**config.mk**
```make
export PLATFORM = asap7
export DESIGN_NAME = dual_port_ram
export DESIGN_NICKNAME = d
export VERILOG_FILES = /design/src/rtl/dual_port_ram.sv
export SDC_FILE = /design/constraint.sdc
export NUM_CORES = 1
export LEC_CHECK = 0
export BUFFER_PORTS_ARGS = -buffer_cell BUFx2_ASAP7_75t_R
export CORE_ASPECT_RATIO = 1.2
export CORE_MARGIN = 1
export CORE_UTILIZATION = 50
export CORNER = BC
export CTS_BUF_LIST = BUFx4_ASAP7_75t_R
export DETAILED_ROUTE_END_ITERATION = 8
export GPL_ROUTABILITY_DRIVEN = 0
export PLACE_DENSITY = 0.77
export SLEW_MARGIN = 10
export SYNTH_ARGS = -nofsm -noshare
export SYNTH_HDL_FRONTEND = slang
export SYNTH_SLANG_ARGS = --single-unit
export TNS_END_PERCENT = 50
```
**constraint.sdc**
```tcl
# times in ps, capacitances in fF
create_clock -name clk -period 290 [get_ports clk]
set_input_delay 58 -clock clk [delete_from_list [all_inputs] [get_ports clk]]
set_output_delay 58 -clock clk [all_outputs]
set_load 5 [all_outputs]
```
**src/rtl/dual_port_ram.sv**
```systemverilog
// True dual-port synchronous RAM, one shared clock, registered read data.
// Port B wins same-address write collisions; cross-port reads see old data.
module dual_port_ram #(
  parameter int DATA_WIDTH = 8,
  parameter int ADDR_WIDTH = 6
) (
  input  logic                  clk,
  input  logic                  rst_n,
  input  logic [DATA_WIDTH-1:0] data_a,
  input  logic [ADDR_WIDTH-1:0] ad_a,
  input  logic                  wre_a,
  output logic [DATA_WIDTH-1:0] q_a,
  input  logic [DATA_WIDTH-1:0] data_b,
  input  logic [ADDR_WIDTH-1:0] ad_b,
  input  logic                  wre_b,
  output logic [DATA_WIDTH-1:0] q_b
);

  localparam int DEPTH = 2 ** ADDR_WIDTH;

  logic [DATA_WIDTH-1:0] mem [DEPTH];

  // Reset clears only the read registers; the array keeps its contents.
  always_ff @(posedge clk or negedge rst_n) begin
    if (!rst_n) begin
      q_a <= '0;
      q_b <= '0;
    end else begin
      q_a <= wre_a ? data_a : mem[ad_a];
      q_b <= wre_b ? data_b : mem[ad_b];
      if (wre_a) mem[ad_a] <= data_a;
      // Later assignment gives port B priority on a shared address.
      if (wre_b) mem[ad_b] <= data_b;
    end
  end

endmodule

```
Word-level counts from Yosys, hierarchy flattened:

Memory sizes are Yosys's and may differ from the RTL's.
Cells that the tools add are included.

* memories kept: 1
* bits of input ports: 32
* output and inout bits: 16
* bits in registers: 16
* memory bits (writable): 512
* logic and storage cells: 11

* reductions and logical operators: 2
* multiplexer cells: 6

Memories
* mem: depth 64, width 8, rd ports 2, clocked after Yosys merged registers in 0, write ports 2, line 21 `logic [DATA_WIDTH-1:0] mem [DEPTH];`

Operator list (count)
* 8-bit 2-to-1 mux: 2
* 1-bit 2-to-1 mux: 4
* 1-bit logical AND: 2

Longest topological paths before layout:

Gate-level depths: netlist (run 1).

* depth in word-level cells: 3
* gate-level depth with buffers: 9
* gate-level depth less buffers: 6

Worst setup path before layout (run 1):

Ideal clock, no wire load.

* path kind: input-to-reg
* from: input ad_b[1]
* to: memory mem[20][0]
* data arrival time: 224.9 ps
* path buffers: 3
* stages on the path: 8
* slack: 49.9 ps
* setup time: 15.1 ps
* required time: 274.9 ps
* cells stage by stage: BUFx3 -> INVx2 -> AND2x2 -> BUFx2 -> AND2x2 -> BUFx2 -> NAND2x1 -> OA21x2

RTL lines
* from (decl): line 14 `input logic [ADDR_WIDTH-1:0] ad_b,`
* to (decl): line 21

Worst setup path in the final report (run 1):

* from: register q_b[4]
* to: output q_b[4]

RTL lines
* from (decl): line 16 `output logic [DATA_WIDTH-1:0] q_b`
* from (signal assigned): line 30 `q_b <= wre_b ? data_b : mem[ad_b];`

No word-level cell between the ends.

==> run_results.csv, run 1 <==
group,metric,value,unit
drt,num_vias,46320,
die,fp.dieW,31.82,um
setup_path,crit_path_start,"q_b[4]$_DFF_PN0_",
worst_hold_path,hp-class,"input port to flop",
die,die_h,37.78,um
drt,dr.pass1.iters,6,
global_route,grt_max_degree,51,
pwr,power.leakage,336.3,nW
drt,wl_per_cell,3.862,um
worst_hold_path,hp-start,"data_b[1]",
setup_path,crit_path_top_delay_cell,"DFFASRHQNx1",
die,start_util,0.5032,
clocking,cts_max_level,3,
yosys,synth_cell_type_count,43,
cells_and_area,syn_to_final_growth,3.353,%
timing,relSlewSlack,0.5259,
die,io_pins,48,
clocking,numCtsBuffers,90,
timing,drv_slew,0,
global_route,grtUsageTotal,0.1721,
yosys,ys_seq_area_frac,0.2912,
timing,hold_violations,0,
cells_and_area,drive_gt1_frac,0.3537,
drt,totalWireLength,18.03,mm
setup_path,r2r_start,"mem[61][5]$_DFFE_PP_",
die,die-area,1202,um2
pwr,seqPwrFrac,0.451,
clocking,numClockSinks,528,
yosys,synthCells,4356,
drt,drt_iter0_drc,2405,
clocking,cts_tree,"done",
clocking,hold_buffers,4,
timing,fin_crit_sh,0.8141,
drt,vias_per_cell,9.923,
pwr,peakVddDrop,4.669,mV
yosys,syn_area,533.6,um2
timing,setup_viol,0,
timing,fin_hold_ws,6.501,ps
drt,antenna_left,0,
cells_and_area,finalNetCount,4309,
global_route,grt_pass1_wl,24.88,mm
setup_path,end_kind,"primary output",
setup_path,crit_arrival,178,ps
run_status,status,"finished clean",
yosys,synth_seq_cells,528,
die,core_area,1060,um2
drt,drc,0,
cells_and_area,final_util,0.5200,
timing,tightest_slew,151.7,ps
timing,period_needed,236.1,ps
pwr,p_int,6.446,mW
flow_run,max_cap_violations,0,
clocking,insertion_delay,92,ps
timing,rsz0062_at_grt,"no",
yosys,avgSynthCellArea,0.1225,um2
clocking,ctsRootBufferMaster,"BUFx4",
pwr,pwr-share-clk,0.226,
clocking,postCtsSetupBuffers,0,
placed_design,place_hpwl,12.53,mm
pwr,switching_share,0.3234,
yosys,synth_warnings,1,
setup_path,start_kind,"flop",
timing,skew,6.437,ps
setup_path,cp.required,232,ps
setup_path,path_cells,"INVx1, BUFx2",
cells_and_area,final_cell_area,551.5,um2
timing,max_freq,4236,MHz
cells_and_area,n_antenna_cell,0,
setup_path,reg2reg_depth,6,
clocking,cts_max_path_buffers,3,
setup_path,crit_buf_inv,2,
setup_path,worstPathMaxFanout,1,
worst_hold_path,holdPathEnd,"mem[43][1]$_DFFE_PP_",
setup_path,path_class,"flop to primary output",
clocking,cts_resized,0,
global_route,grt_overflow_total,0,
setup_path,reg2reg_slack,99,ps
timing,fin_tns_setup,0,ps
placed_design,place_area,536.7,um2
setup_path,cp_top_family,"flip-flops",
setup_path,worst_path_largest_cell_delay,54,ps
setup_path,timing.rr.end,"q_a[5]$_DFF_PN0_",
pwr,pwr_density_cell,17280,nW/um2
die,rows,132,
worst_hold_path,hold_depth,2,
pwr,switchingPower,3.081,mW
placed_design,io_buffers,47,
pwr,combPwrFrac,0.323,
global_route,grt_pass1_vias,38560,
clocking,clkSlewWorstSetupHoldPaths,16,ps
registers in the layout (all words and copies together), names as in the netlist:
| signal | count |
|---|---|
| mem | 512 |
| q_b | 8 |
| q_a | 8 |
per-layer routing:
metal	global-route usage	vias to the layer above	wire, um
M7	0	-	0
M6	0	2	27
M5	0.07020	36	1227
M4	0.06181	821	3388
M3	0.3557	5678	8704
M2	0.3539	24100	4682
M1	-	15690	-
cell usage after synthesis:
library cell	number	share of area
AOI21x1	31	0.0068
OR4x1	33	0.0063
BUFx4f	7	0.0015
AOI22x1	2	0.00055
OAI22x1	30	0.0082
OR2x2	5	0.00082
OA21x2	581	0.11
TIEHIx1	1	0.000082
AOI221x1	1	0.00038
OA22x2	16	0.0044
NOR2x2	6	0.0016
OA33x2	1	0.00027
NAND3x2	1	0.00055
INVx1	265	0.022
AND2x2	68	0.011
OA211x2	274	0.060
AO222x2	8	0.0026
BUFx6f	9	0.0025
BUFx12f	1	0.00049
AND2x4	17	0.0046
OR5x1	4	0.00087
OA31x2	20	0.0082
OR4x2	1	0.00022
AND4x1	9	0.0017
DFFASRHQNx1	16	0.011
AND3x1	76	0.012
OA222x2	22	0.0072
AO221x1	515	0.14
NAND2x1	517	0.085
BUFx3	81	0.013
AND4x2	2	0.00044
DFFHQNx1	512	0.28
AO32x1	34	0.0074
BUFx2	417	0.057
OAI21x1	2	0.00044
NAND3x1	1	0.00030
AO33x2	17	0.0046
OR3x1	57	0.0093
INVx2	7	0.00077
AO21x1	144	0.024
NAND2x2	2	0.00055
NOR2x1	540	0.089
AO22x1	3	0.00074
per-stage QoR:
step,setup slack [ps],power (mW),cells
5_1_grt,45.38,9.687,4668
6_report,53.91,9.528,4668
3_3_place_gp,8.666,7.345,4511
4_1_cts,48.23,9.422,4667
3_5_place_dp,7.509,7.371,4511
2_1_floorplan,49.95,6.895,4371
cells by family after synthesis:
kind of cell    count (synthesis)  synth area share
simple gates                 1339            0.2243
compound gates               1701            0.3872
other cells                     1        0.00008198
buf+inv                       787           0.09722
flops                         528            0.2912
final cells by class:
class                      count  area (um2)
fill                        5369       509.0
multi-input combinational   3040       326.4
sequential                   528       155.4
timing repair buffer         329       33.04
clock buffer                 123       12.55
inverter                     272       12.00
tap                          331       9.652
clock inverter                29       1.793
tie                           16      0.6998
worst register-to-register path, stage delays in order, from the launching register on:
cell and delay, ps:
DFFHQNx1 49, AND2x2 24, AO21x1 19, OAI22x1 11, AO221x1 27, AO21x1 23, OA31x2 26
layout by cell type, fill, tap and decap left out, types with 68 or more instances in the layout:
cell type,n
AND2x2,68
AND3x1,71
AO21x1,144
AO221x1,515
BUFx3,199
BUFx4,123
BUFx6f,78
DFFHQNx1,512
INVx1,265
NAND2x1,517
NOR2x1,540
OA211x2,274
OA21x2,581
power by group through the flow:
stage	Sequential, mW	Combinational (mW)	Clock, mW
floorplan	4.23	2.67	0
global placement	4.37	2.98	0
CTS	4.28	3.02	2.12
finish	4.30	3.08	2.15
global route	4.31	3.15	2.22
detailed placement	4.36	3.01	0
how the worst max path moves through the flow:
stage / to / slack (ps) / cells after the start
after CTS: q_b[4] / 48 / 2
after global routing: q_b[4] / 45 / 2
final: q_b[4] / 54 / 2
after detailed placement: mem[2][5]$_DFFE_PP_ / 8 / 6
after floorplan: mem[20][0]$_DFFE_PP_ / 50 / 8
after global placement: mem[13][3]$_DFFE_PP_ / 9 / 6
(Power assumes the default switching activity.)
==> run 2: changes to the inputs <==
--- a/config.mk
+++ b/config.mk
@@ -13,7 +13,7 @@
 export CTS_BUF_LIST = BUFx4_ASAP7_75t_R
 export DETAILED_ROUTE_END_ITERATION = 8
 export GPL_ROUTABILITY_DRIVEN = 0
-export PLACE_DENSITY = 0.77
+export PLACE_DENSITY = 0.79
 export SLEW_MARGIN = 10
 export SYNTH_ARGS = -nofsm -noshare
 export SYNTH_HDL_FRONTEND = slang
==> constraint.sdc (replaced) <==
# times in ps, capacitances in fF
create_clock -name clk -period 200 [get_ports clk]
set_input_delay 40 -clock clk [delete_from_list [all_inputs] [get_ports clk]]
set_output_delay 40 -clock clk [all_outputs]
set_load 5 [all_outputs]
==> run 2 against run 1 <==
  * The run now ends with negative setup slack unresolved
  * Worst setup slack lost 60 ps
  * Final cell count up 4.6%
  * Via count grew 2.2%
  * Hold slack worse by 1.0 ps
  * Non-clock buffer count is 213 higher
  * Total power is 48% higher
  * Clock-buffer cell count grew 10
  * Wire length up 0.89%
  * Critical path depth stayed put
==> run_results.csv, run 2 (synthesis results as in run 1) <==
group,metric,value,unit
clocking,cts_max_path_buffers,3,
cells_and_area,largest_register,"mem",
pwr,switchingPower,4.485,mW
run_status,violations,"negative setup slack",
timing,hold_violations,0,
placed_design,place_area,563.3,um2
cells_and_area,n_antenna_cell,0,
drt,wl_m2,4.591,mm
cells_and_area,final_common_cell,"OA21x2",
global_route,grt_pass1_vias,40060,
pwr,switching_share,0.3186,
cells_and_area,drive_gt1_frac,0.3923,
placed_design,io_buffers,47,
cells_and_area,top_regs,"mem: 512 flops, q_a: 8 flops, q_b: 8 flops",
timing,drv_slew,0,
cells_and_area,finalNetCount,4523,
setup_path,cp.required,160,ps
cells_and_area,final_util,0.5474,
placed_design,dp_slack,-54.14,ps
setup_path,crit_arrival,166,ps
global_route,grtUsageTotal,0.1737,
clocking,ctsRootBufferMaster,"BUFx4",
die,rows,132,
drt,top_layer_used,"M7",
pwr,power,14.08,mW
timing,max_freq,4855,MHz
die,fp.dieW,31.82,um
flow_run,max_cap_violations,0,
pwr,seqPwrFrac,0.442,
worst_hold_path,hp-class,"input port to flop",
clocking,cts_tree,"done",
setup_path,end_kind,"primary output",
drt,totalWireLength,18.19,mm
drt,wl_m4,3.450,mm
global_route,grt_max_degree,44,
die,die_h,37.78,um
timing,fin_ws,-5.955,ps
pwr,peakVddDrop,6.384,mV
run_status,status,"finished with violations",
setup_path,path_class,"flop to primary output",
timing,period_needed,206.0,ps
placed_design,place_hpwl,13.09,mm
cells_and_area,final_cell_area,580.5,um2
setup_path,worst_path_largest_cell_delay,50,ps
die,core_area,1060,um2
setup_path,worstPathMaxFanout,1,
cells_and_area,largest_register_ffs,512,
global_route,grt_overflow_total,0,
timing,relSlewSlack,0.5208,
setup_path,start_kind,"flop",
die,io_pins,48,
setup_path,path_cells,"INVx1, BUFx3",
clocking,insertion_delay,88,ps
cells_and_area,syn_to_final_growth,8.791,%
clocking,clkSlewWorstSetupHoldPaths,15,ps
drt,dr.pass1.iters,5,
drt,vias_per_cell,9.701,
drt,num_vias,47350,
timing,rsz0062_at_grt,"yes",
timing,skew,5.841,ps
drt,route.m3.wl,8.852,mm
pwr,power.leakage,368.2,nW
pwr,p_int,9.590,mW
drt,antenna_left,0,
drt,drt_iter0_drc,2541,
die,start_util,0.5032,
setup_path,crit_path_top_delay_cell,"DFFASRHQNx1",
cells_and_area,final_cell_mix,"OA21x2 (581), NOR2x1 (540), AO221x1 (515)",
timing,fin_hold_ws,5.493,ps
drt,wl_per_cell,3.727,um
pwr,pwr_density_cell,24250,nW/um2
clocking,numCtsBuffers,91,
timing,setup_viol,13,
timing,fin_crit_sh,1.030,
timing,tightest_slew,153.4,ps
clocking,numClockSinks,528,
drt,drc,0,
pwr,pwr-share-clk,0.226,
clocking,cts_max_level,3,
die,die-area,1202,um2
pwr,combPwrFrac,0.332,
global_route,grt_pass1_wl,25.28,mm
==> run 2: changes by cell type in the layout (fill, tap and decap cells not counted), moves of 3 or more <==
cell	previous run	this run
INVx3	1	4
BUFx3	199	266
INVx1	265	261
BUFx4	123	133
NAND2x1	517	485
NAND2x2	2	34
BUFx6f	78	216
INVx2	32	26
BUFx2	50	57
INVx4	3	0
==> run 2: routing by layer <==
| metal | up-vias | global-route usage |
|---|---|---|
| M7 | - | 0.003297 |
| M4 | 857 | 0.05915 |
| M1 | 16120 | - |
| M3 | 5891 | 0.3615 |
| M5 | 39 | 0.06862 |
| M2 | 24440 | 0.3563 |
| M6 | 10 | 0.0002076 |
==> run 2: through the flow <==
| stage | setup TNS (ps) | std cells |
|---|---|---|
| after detailed placement | -19500 | 4701 |
| after global placement | -18994 | 4701 |
| final | -41.24 | 4881 |
| after CTS | -119.4 | 4881 |
| after global routing | -171.4 | 4881 |
| after floorplan | -1842 | 4371 |
==> run 2: timing repair <==
action / CTS / global route
hold endpoints to repair: 63 / 0
resized for setup: 22 / 0
setup endpoints to repair: 16 / 16
cloned: 0 / 0
hold buffers: 28 / 0
setup buffers: 0 / 0
==> run 2: final timing paths <==
| kind | start | endpoint | slack, ps | depth (start not counted) |
|---|---|---|---|---|
| setup / recovery | q_b[4]$_DFF_PN0_ | q_b[4] | -6 | 2 |
| hold / removal | data_b[6] | mem[4][6]$_DFFE_PP_ | 5 | 3 |
| hold reg to reg | mem[45][1]$_DFFE_PP_ | mem[45][1]$_DFFE_PP_ | 50 | 2 |
| setup reg to reg | mem[30][1]$_DFFE_PP_ | q_a[1]$_DFF_PN0_ | 11 | 6 |
| max in group asynchronous | rst_n | q_b[2]$_DFF_PN0_ | 151 | 6 |
| min in group asynchronous | rst_n | q_b[7]$_DFF_PN0_ | 18 | 5 |
==> run 2: worst max-delay path, delay by kind of cell, from the launching register on <==
family / cells / cell delay (ps)
DFF: 1 / 50
buffers and inverters: 2 / 28
==> run 2: final cells by class <==
| cell class | count | area, um2 |
|---|---|---|
| fillers | 5282 | 480.0 |
| multi-input cells | 3040 | 328.3 |
| flip-flops and latches | 528 | 155.4 |
| repair buffers | 542 | 59.65 |
| clock buffers | 133 | 13.57 |
| inverters | 272 | 12.06 |
| well taps | 331 | 9.652 |
| clock inverters | 19 | 1.166 |
| tie cells | 16 | 0.6998 |
==> run 2: power by group through the flow <==
stage / clock network, mW / logic, mW / registers [mW]
final: 3.18 / 4.68 / 6.22
after global routing: 3.29 / 4.79 / 6.24
after CTS: 3.14 / 4.60 / 6.20
after detailed placement: 0 / 4.56 / 6.31
after global placement: 0 / 4.50 / 6.32
after floorplan: 0 / 3.89 / 6.13
==> run 3: changes to the inputs <==
--- a/config.mk
+++ b/config.mk
@@ -6,6 +6,7 @@
 export NUM_CORES = 1
 export LEC_CHECK = 0
 export BUFFER_PORTS_ARGS = -buffer_cell BUFx2_ASAP7_75t_R
+export CAP_MARGIN = 20
 export CORE_ASPECT_RATIO = 1.2
 export CORE_MARGIN = 1
 export CORE_UTILIZATION = 50
@@ -18,4 +19,3 @@
 export SYNTH_ARGS = -nofsm -noshare
 export SYNTH_HDL_FRONTEND = slang
 export SYNTH_SLANG_ARGS = --single-unit
-export TNS_END_PERCENT = 50
==> run 3 against run 2 <==
  * The run still ends with negative setup slack unresolved
  * Combinational power about the same
  * Clock power about the same
  * Worst setup slack worse by 8.1 ps
  * Critical path depth unchanged
  * Via count up 0.16%
  * Sequential share of layout area down 0.12 points
  * Utilization up 0.24 points
  * Hold slack worse by 0.72 ps
  * Final cell count up 0.53%
  * Clock skew up 0.72 ps
  * Maximum frequency down 3.8%
  * Critical endpoint is now q_a[0]
  * Total power up 0.24%
==> run_results.csv, run 3 (synthesis results as in run 1) <==
group,metric,value,unit
run_status,status,"finished with violations",
run_status,violations,"negative setup slack",
cells_and_area,nFillCells,5183,
die,die_h,37.78,um
drt,totalWireLength,18.16,mm
pwr,power.leakage,370.5,nW
drt,vias_per_cell,9.665,
clocking,numClockSinks,528,
die,core_area,1060,um2
clocking,cts_max_level,3,
timing,drv_slew,0,
worst_hold_path,hp-start,"wre_b",
placed_design,io_buffers,47,
die,io_pins,48,
cells_and_area,largest_register,"mem",
setup_path,cp.required,160,ps
setup_path,crit_arrival,174,ps
cells_and_area,final_util,0.5498,
timing,fin_hold_ws,4.770,ps
clocking,cts_max_path_buffers,3,
flow_run,max_cap_violations,0,
drt,num_vias,47430,
drt,drc,0,
setup_path,end_kind,"primary output",
die,fp.dieW,31.82,um
pwr,pwr_density_cell,24200,nW/um2
drt,antenna_left,0,
global_route,grt_pass1_wl,25.23,mm
setup_path,crit_path_start,"q_a[0]$_DFF_PN0_",
cells_and_area,largest_register_ffs,512,
timing,period_needed,214.1,ps
worst_hold_path,hp-class,"input port to flop",
placed_design,place_hpwl,13.04,mm
timing,skew,6.558,ps
cells_and_area,n_antenna_cell,0,
cells_and_area,syn_to_final_growth,9.272,%
setup_path,path_cells,"INVx1, BUFx3",
clocking,insertion_delay,90,ps
setup_path,start_kind,"flop",
cells_and_area,drive_gt1_frac,0.3975,
drt,drt_iter0_drc,2447,
drt,dr.pass1.iters,8,
timing,tightest_slew,90.77,ps
global_route,grt_max_degree,45,
die,rows,132,
timing,fin_tns_setup,-114.2,ps
global_route,grt_overflow_total,0,
cells_and_area,multiInputGateArea,328.9,um2
pwr,peakVddDrop,7.110,mV
timing,max_freq,4671,MHz
clocking,clkSlewWorstSetupHoldPaths,15,ps
setup_path,cp_top_family,"flip-flops",
die,die-area,1202,um2
setup_path,worst_path_largest_cell_delay,54,ps
timing,hold_violations,0,
clocking,numCtsBuffers,90,
cells_and_area,final_cell_mix,"OA21x2 (581), NOR2x1 (540), AO221x1 (515)",
drt,wl_per_cell,3.702,um
timing,fin_ws,-14.09,ps
clocking,cts_tree,"done",
cells_and_area,top_regs,"mem: 512 flops, q_a: 8 flops, q_b: 8 flops",
timing,relSlewSlack,0.7164,
timing,setup_viol,16,
cells_and_area,register_area,155.4,um2
global_route,grt_pass1_vias,39340,
setup_path,reg2reg_slack,11,ps
setup_path,crit_buf_inv,2,
setup_path,crit_path_top_delay_cell,"DFFASRHQNx1",
timing,fin_crit_sh,1.070,
setup_path,worstPathMaxFanout,1,
setup_path,path_class,"flop to primary output",
cells_and_area,finalNetCount,4537,
clocking,ctsRootBufferMaster,"BUFx4",
cells_and_area,final_common_cell,"OA21x2",
setup_path,r2r_start,"mem[11][3]$_DFFE_PP_",
timing,rsz0062_at_grt,"yes",
die,start_util,0.5032,
clocking,postCtsSetupBuffers,0,
global_route,grtUsageTotal,0.1734,
-- run 3: changes by cell type in the layout (fill, tap and decap cells not counted) --
cell     change
AND3x2       +1
INVx3        -2
BUFx4        -4
AND2x4       +1
BUFx3       +18
NAND2x1      -5
BUFx6f       +2
INVx4        +1
AND3x1       -3
AND3x4       +2
AND2x2       -1
NAND2x2      +5
INVx2       +16
BUFx2        -5
-- run 3: worst register-to-register path, delay by kind of cell, from the launching register on --
family          cells  stage delay [ps]
compound gates      4              102
flops               1               50
simple gates        2               30
-- run 3: cell type report --
cell class,count,area share
Sequential cell,528,0.2665
Clock buffer,129,0.02258
Clock inverter,34,0.003501
Timing Repair Buffer,557,0.1049
Tie cell,16,0.001200
Inverter,272,0.02068
Multi-Input combinational cell,3040,0.5641
Tap cell,331,0.01655
-- run 3: power by group --
part / switching (mW) / leakage (nW) / internal [mW]
Combinational: 1.95 / 287 / 2.73
Clock: 1.64 / 11.0 / 1.57
Sequential: 0.950 / 72.6 / 5.27
-- run 3: path summary, 6_finish.rpt --
kind                                   endpoint  cells after the start
max in group asynchronous      q_b[2]$_DFF_PN0_                      5
max reg2reg                    q_b[3]$_DFF_PN0_                      6
min in group asynchronous      q_a[2]$_DFF_PN0_                      5
min reg2reg                mem[14][5]$_DFFE_PP_                      2
min                            q_b[7]$_DFF_PN0_                      4
max                                      q_a[0]                      2
-- run 3: repair_timing --
action                     in CTS  in global routing
hold endpoints to repair       85                  5
setup endpoints to repair      16                 16
pin swaps                       0                  0
resized for setup              19                  0
hold buffers                   21                  2
-- run 3: layer usage --
layer | vias up | global-route usage | wire length, um
M1 | 16160 | - | -
M2 | 24490 | 0.3677 | 4820
M3 | 5875 | 0.3505 | 8635
M4 | 875 | 0.05566 | 3389
M5 | 26 | 0.07468 | 1277
M6 | 2 | 0.001038 | 40
M7 | - | 0 | 0
-- run 3: metrics by stage --
| stage | total power [mW] | area [um2] | cells | worst slack [ps] |
|---|---|---|---|---|
| 2_1_floorplan | 10.03 | 543.1 | 4371 | -6.711 |
| 3_3_place_gp | 10.82 | 565.9 | 4721 | -50.41 |
| 3_5_place_dp | 10.87 | 565.9 | 4721 | -50.72 |
| 4_1_cts | 13.94 | 582.9 | 4905 | -19.54 |
| 5_1_grt | 14.33 | 583.0 | 4907 | -21.52 |
| 6_report | 14.11 | 583.0 | 4907 | -14.09 |
